`config.mk`:
```
export PLATFORM = ihp-sg13g2
export DESIGN_NAME = unidade_mult_div
export DESIGN_NICKNAME = d
export VERILOG_FILES = /design/src/rtl/mult_div_pkg.sv /design/src/rtl/unidade_mult_div.sv
export SDC_FILE = /design/constraint.sdc
export NUM_CORES = 1
export LEC_CHECK = 0
export BUFFER_PORTS_ARGS = -buffer_cell sg13g2_buf_2
export CORE_ASPECT_RATIO = 1.4
export CORE_MARGIN = 18
export CORE_UTILIZATION = 50
export CTS_BUF_LIST = sg13g2_buf_2 sg13g2_buf_4 sg13g2_buf_8
export CTS_CLUSTER_SIZE = 8
export DETAILED_ROUTE_END_ITERATION = 6
export GPL_TIMING_DRIVEN = 0
export HOLD_SLACK_MARGIN = 0.06
export PLACE_DENSITY = 0.71
export SYNTH_ARGS = -nofsm -noshare
export SYNTH_HDL_FRONTEND = slang
export SYNTH_SLANG_ARGS = --single-unit
```
`constraint.sdc`:
```
create_clock -name clk -period 3.3 [get_ports clk]
set_input_delay 0.33 -clock clk [delete_from_list [all_inputs] [get_ports clk]]
set_output_delay 0.33 -clock clk [all_outputs]
set_load 0.01 [all_outputs]
```
`src/rtl/mult_div_pkg.sv`:
```
// Shared definitions for the iterative multiply/divide unit: opcodes, FSM
// states, default width and the sign-correction helper.
package mult_div_pkg;

    localparam int LARGURA_PADRAO = 32;
    // One shift-add or restoring step per cycle, one per operand bit.
    localparam int N_ITER         = LARGURA_PADRAO;

    localparam logic [1:0] OP_MULT  = 2'b00;
    localparam logic [1:0] OP_MULTU = 2'b01;
    localparam logic [1:0] OP_DIV   = 2'b10;
    localparam logic [1:0] OP_DIVU  = 2'b11;

    typedef enum logic [1:0] {
        OCIOSO  = 2'd0,
        CALCULA = 2'd1,
        AJUSTA  = 2'd2,
        FIM     = 2'd3
    } estado_t;

    // Conditional two's-complement of one word with an explicit carry-in.
    // A single word is negated with cin = neg; a double word is negated by
    // chaining the carry out of the low word (set only when that word is 0).
    function automatic logic [LARGURA_PADRAO-1:0] corrige_sinal(
        input logic [LARGURA_PADRAO-1:0] v,
        input logic                      neg,
        input logic                      cin
    );
        return (neg ? ~v : v) + {{(LARGURA_PADRAO-1){1'b0}}, cin};
    endfunction

endpackage

```
`src/rtl/unidade_mult_div.sv`:
```
// Multi-cycle MULT/MULTU/DIV/DIVU unit with HI/LO registers. Both algorithms
// run on magnitudes through one shared adder/subtractor; signs are fixed up
// in a single AJUSTA cycle before the result is committed.
module unidade_mult_div
    import mult_div_pkg::*;
#(
    parameter int LARGURA = LARGURA_PADRAO
) (
    input  logic               clk,
    input  logic               rst,
    input  logic               start,
    input  logic [1:0]         Operacao,
    input  logic [LARGURA-1:0] Valor_Reg1,
    input  logic [LARGURA-1:0] Valor_Reg2,
    input  logic               Escreve_HI,
    input  logic               Escreve_LO,
    input  logic [LARGURA-1:0] Dado_escrita,
    output logic               busy,
    output logic               done,
    output logic               div_zero,
    output logic [LARGURA-1:0] HI,
    output logic [LARGURA-1:0] LO
);

    localparam int               CW     = $clog2(LARGURA);
    localparam logic [CW-1:0]    ULTIMA = CW'(LARGURA - 1);

    estado_t                  estado_q, estado_d;
    logic [1:0]               op_q, op_d;
    logic [LARGURA-1:0]       b_q, b_d;
    // Upper half: partial product / partial remainder.
    // Lower half: multiplier bits being consumed / dividend shifting into quotient.
    logic [2*LARGURA-1:0]     acc_q, acc_d;
    logic [CW-1:0]            cnt_q, cnt_d;
    logic                     neg_q, neg_d;     // product / quotient sign
    logic                     negr_q, negr_d;   // remainder sign (follows A)
    logic                     dz_q, dz_d;
    logic [LARGURA-1:0]       hi_q, hi_d, lo_q, lo_d;

    logic                     eh_div;
    logic [LARGURA:0]         resto_desl;
    logic [LARGURA:0]         som_x, som_y, soma;
    logic                     com_sinal;
    logic [LARGURA-1:0]       abs_a, abs_b;
    logic [LARGURA-1:0]       prod_lo, prod_hi, quo, resto;

    assign eh_div = (op_q == OP_DIV) || (op_q == OP_DIVU);

    // Shared datapath: add |B| to the partial product, or trial-subtract |B|
    // from the shifted partial remainder. Since rem < |B|, the shifted value
    // minus |B| is below 2^LARGURA when non-negative, so bit LARGURA of the
    // result is a clean borrow flag.
    assign resto_desl = {acc_q[2*LARGURA-1:LARGURA], acc_q[LARGURA-1]};
    assign som_x      = eh_div ? resto_desl : {1'b0, acc_q[2*LARGURA-1:LARGURA]};
    assign som_y      = {1'b0, b_q};
    assign soma       = som_x + (eh_div ? ~som_y : som_y) + {{LARGURA{1'b0}}, eh_div};

    assign com_sinal = (Operacao == OP_MULT) || (Operacao == OP_DIV);
    assign abs_a     = (com_sinal && Valor_Reg1[LARGURA-1]) ? -Valor_Reg1 : Valor_Reg1;
    assign abs_b     = (com_sinal && Valor_Reg2[LARGURA-1]) ? -Valor_Reg2 : Valor_Reg2;

    // Sign fix-up. The most-negative / -1 quotient wraps back onto itself.
    assign prod_lo = corrige_sinal(acc_q[LARGURA-1:0], neg_q, neg_q);
    assign prod_hi = corrige_sinal(acc_q[2*LARGURA-1:LARGURA], neg_q,
                                   neg_q && (acc_q[LARGURA-1:0] == '0));
    assign quo     = corrige_sinal(acc_q[LARGURA-1:0], neg_q, neg_q);
    assign resto   = corrige_sinal(acc_q[2*LARGURA-1:LARGURA], negr_q, negr_q);

    // Next-state, operand capture, iteration step and HI/LO writes.
    always_comb begin
        estado_d = estado_q;
        op_d     = op_q;
        b_d      = b_q;
        acc_d    = acc_q;
        cnt_d    = cnt_q;
        neg_d    = neg_q;
        negr_d   = negr_q;
        dz_d     = dz_q;
        hi_d     = hi_q;
        lo_d     = lo_q;
        case (estado_q)
            OCIOSO: begin
                if (start) begin
                    op_d   = Operacao;
                    b_d    = abs_b;
                    acc_d  = {{LARGURA{1'b0}}, abs_a};
                    cnt_d  = '0;
                    neg_d  = com_sinal && (Valor_Reg1[LARGURA-1] ^ Valor_Reg2[LARGURA-1]);
                    negr_d = com_sinal && Valor_Reg1[LARGURA-1];
                    dz_d   = Operacao[1] && (Valor_Reg2 == '0);
                    // Divide-by-zero skips the iterations; it passes through
                    // AJUSTA with the write suppressed so done lands one cycle
                    // after acceptance.
                    estado_d = dz_d ? AJUSTA : CALCULA;
                end else begin
                    if (Escreve_HI) hi_d = Dado_escrita;
                    if (Escreve_LO) lo_d = Dado_escrita;
                end
            end
            CALCULA: begin
                if (eh_div)
                    acc_d = {(soma[LARGURA] ? resto_desl[LARGURA-1:0] : soma[LARGURA-1:0]),
                             acc_q[LARGURA-2:0], ~soma[LARGURA]};
                else
                    acc_d = {(acc_q[0] ? soma : {1'b0, acc_q[2*LARGURA-1:LARGURA]}),
                             acc_q[LARGURA-1:1]};
                cnt_d = cnt_q + 1'b1;
                if (cnt_q == ULTIMA) estado_d = AJUSTA;
            end
            AJUSTA: begin
                if (!dz_q) begin
                    if (eh_div) begin
                        lo_d = quo;
                        hi_d = resto;
                    end else begin
                        lo_d = prod_lo;
                        hi_d = prod_hi;
                    end
                end
                estado_d = FIM;
            end
            FIM: estado_d = OCIOSO;
            default: estado_d = OCIOSO;
        endcase
    end

    // State registers; synchronous reset has priority over everything.
    always_ff @(posedge clk) begin
        if (rst) begin
            estado_q <= OCIOSO;
            op_q     <= OP_MULT;
            b_q      <= '0;
            acc_q    <= '0;
            cnt_q    <= '0;
            neg_q    <= 1'b0;
            negr_q   <= 1'b0;
            dz_q     <= 1'b0;
            hi_q     <= '0;
            lo_q     <= '0;
        end else begin
            estado_q <= estado_d;
            op_q     <= op_d;
            b_q      <= b_d;
            acc_q    <= acc_d;
            cnt_q    <= cnt_d;
            neg_q    <= neg_d;
            negr_q   <= negr_d;
            dz_q     <= dz_d;
            hi_q     <= hi_d;
            lo_q     <= lo_d;
        end
    end

    assign busy     = (estado_q != OCIOSO);
    assign done     = (estado_q == FIM);
    assign div_zero = dz_q;
    assign HI       = hi_q;
    assign LO       = lo_q;

endmodule

```
==> reports/metrics.cfg <==
[floorplan]
start_util_pct = 50.6
coreArea_um2 = 59300
ios = 170
die-area_um2 = 79200
row_count = 76
die_width_um = 243
die_h_um = 326
nWellTaps = 0

[drt]
drt-vias-per-instance = 6.60
drtPass1Iterations = 5
ant_nets = 0
num_vias = 19759
drt_iter0_drc = 2041
post_drt_wl_per_cell_um = 32.5
routed_wl_um = 97500
post-route-drc-count = 0

[finish]
fillers = 3462
nets = 3090
layout-drive-gt1-share_pct = 11.9
syn_to_final_growth_pct = 17.9
antenna_cells = 0
seqCellArea_um2 = 8380
final_area_um2 = 35400
fin_cells = 2996
multi_input_area_um2 = 18700

[status]
violations = fanout limit
outcome = finished with violations

[hold_path]
min_path_type = primary input to flop

[run]
max_cap_violations = 0

[clock_network]
cts_buffers = 49
clkTransAtPathRegs_ns = 0.03
cts_tree = built
h-tree-depth = 5
clock_path_buffers = 3
clkLatencyLatePin_ns = 0.33
hold_buffers = 0
clock-sinks = 171
cts_root_buffer = buf_8

[sta]
clock_skew_ns = 0.0120
hold_violations = 0
drv_fanout = 1
period_needed_ns = 3.17
tightest_slew_ns = 0.370
rsz0062_at_grt = no
slew_headroom_pct = 85.3
report.final.slew_viol_count = 0
fin_tns_setup_ns = 0
fmax_mhz = 316
setup_violations = 0
finalCritPeriodShare_pct = 96.0

[place]
io_buffers = 157
postPlaceCellArea_um2 = 33900
hpwl_um = 82200
gp_congestion = 0.583
dp.cells = 2935

[setup_path]
path_max_fanout = 8
critical_path_buf_inv_count = 23
cpMaxStageDelayCell = dfrbpq_1
cp_common_cell = buf_4
max_stage_delay_ns = 0.19
arrival_ns = 3.35
critical_path.endpoint_type = flop
crit_type = flop to flop
crit_required_ns = 3.48
cpLargestDelayFamily = buffers and inverters
cp-start-kind = flop

[grt]
overflow = 0
grt_usage_pct = 16.0
antenna_found_initial = 0
grt_max_degree = 17
grt_pass1_vias = 18356
grt_pass1_wl_um = 141000

[synth]
netlist_instances = 2436
synth_top_area_cell = dfrbpq_1
ys_types = 36
synth_ff_type = dfrbpq_1
synth_seq_cells = 171
netlist_area_um2 = 30000
syn_area_per_cell_um2 = 12.3
yosysTopAreaCellShare_pct = 27.9
seq_area_frac_synth_pct = 27.9
ys_warn_count = 1
netlist_top_cells_area = dfrbpq_1 28%, nand2_1 7.5%, xnor2_1 7.4%

[pwr]
vdd_drop_max_uv = 4450
power_density_nw_per_um2 = 204
cellLeakagePower_nw = 1640
power_w = 0.00721

## worst paths after layout
kind                         from                      to  slack (ns)  cells past startpoint
max          op_q[1]$_SDFFE_PP0P_  acc_q[27]$_SDFFE_PP0P_        0.13                     26
min                 Valor_Reg2[0]     b_q[0]$_SDFFE_PP0P_        0.20                      3
max reg2reg  op_q[1]$_SDFFE_PP0P_  acc_q[27]$_SDFFE_PP0P_        0.13                     26
min reg2reg    LO[7]$_SDFFE_PP0P_      LO[7]$_SDFFE_PP0P_        0.30                      2
## cell usage after synthesis (12+ instances only)
library cell / number
nand4_1: 28
or2_1: 45
xnor2_1: 152
buf_1: 206
nand2_1: 309
nor2_1: 280
nor4_2: 12
mux2_1: 57
and2_1: 32
and3_1: 16
nor2b_1: 61
a21o_1: 25
buf_2: 66
nand2b_1: 57
nor3_1: 100
xor2_1: 62
a21oi_1: 235
inv_1: 57
o21ai_1: 238
a221oi_1: 22
dfrbpq_1: 171
nor4_1: 16
a22oi_1: 68
buf_4: 15
nand3_1: 60
## cell type report
cell class	count	area share [%]
inverter	58	0.898
sequential	171	23.7
multi-input combinational	1907	52.9
timing repair buffer	330	8.09
clock inverter	11	0.169
buffer	299	7.53
tie	171	3.51
clock buffer	49	3.27
## logic make-up after synthesis
logic type             count (synthesis)  share of synthesized area (%)
AND/OR/NAND/NOR                     1046                           29.4
buffers and inverters                357                           9.85
other                                  1                         0.0242
XOR/XNOR                             214                           10.4
flip-flops                           171                           27.9
multiplexers                          57                           3.45
AO/OA/AOI/OAI                        590                           19.0
## worst reg2reg max path, delay by kind of cell, from the launching register on
kind	cells	stage delay [ns]
flip-flops	1	0.19
AO/OA/AOI/OAI	2	0.16
multiplexers	1	0.17
buffers and inverters	23	2.50
## metrics by stage
step	util [%]	hold slack [ns]	setup WS, ns
CTS	59.5	0.161	0.00740
floorplan	-	0.278	1.09
global placement	55.1	0.288	0.513
global route	59.7	0.172	0.00372
detailed placement	57.2	0.293	-1.79
finish	59.7	0.198	0.134
## where the power goes
group,internal (W),total (W),switching (W)
Clock,0.00110,0.00180,0.000699
Sequential,0.00309,0.00315,0.0000584
Combinational,0.000836,0.00226,0.00142
Total,0.00503,0.00721,0.00218
## flip-flops by register name (all words and copies together) (netlist names)
register	flops
HI	32
LO	32
acc_q	64
b_q	32
cnt_q	5
div_zero	1
estado_q	2
neg_q	1
negr_q	1
op_q	1
## layer usage
layer	routed length, um	GRT usage, %
Metal5	252	0
Metal4	16800	6.20
Metal3	36000	21.1
Metal2	44500	39.2
## layout by cell type (no fill, tap or decap)
cell type / Yosys / layout
nor3_1: 100 / 98
and3_1: 16 / 16
inv_1: 57 / 68
a22oi_1: 68 / 68
or3_1: 8 / 8
a21oi_2: 2 / 2
nor2b_1: 61 / 61
dfrbpq_1: 171 / 171
and2_1: 32 / 32
nor2_1: 280 / 279
mux2_1: 57 / 57
xnor2_1: 152 / 152
buf_16: 2 / 2
or4_1: 8 / 8
tiehi: 1 / 171
o21ai_1: 238 / 238
buf_2: 66 / 240
nor2b_2: 3 / 3
inv_2: 1 / 1
nand3_1: 60 / 60
xor2_1: 62 / 62
buf_1: 206 / 344
nand2_2: 0 / 1
buf_4: 15 / 28
a21o_1: 25 / 25
nor3_2: 0 / 2
and2_2: 1 / 1
or2_1: 45 / 45
a221oi_1: 22 / 22
nand3b_1: 9 / 9
and4_1: 1 / 1
nor4_1: 16 / 16
buf_8: 10 / 64
nor4_2: 12 / 12
nand2_1: 309 / 308
nor2_2: 0 / 1
a21oi_1: 235 / 235
nand2b_1: 57 / 57
nand4_1: 28 / 28
## what timing repair did
| action | CTS | global route |
|---|---|---|
| setup endpoints to repair | 96 | 64 |
| pin swaps | 1 | 2 |
| resized for setup | 46 | 16 |
| setup buffers | 0 | 1 |
| hold endpoints to repair | 0 | 0 |
No activity file was read; power rests on OpenSTA's default activity.
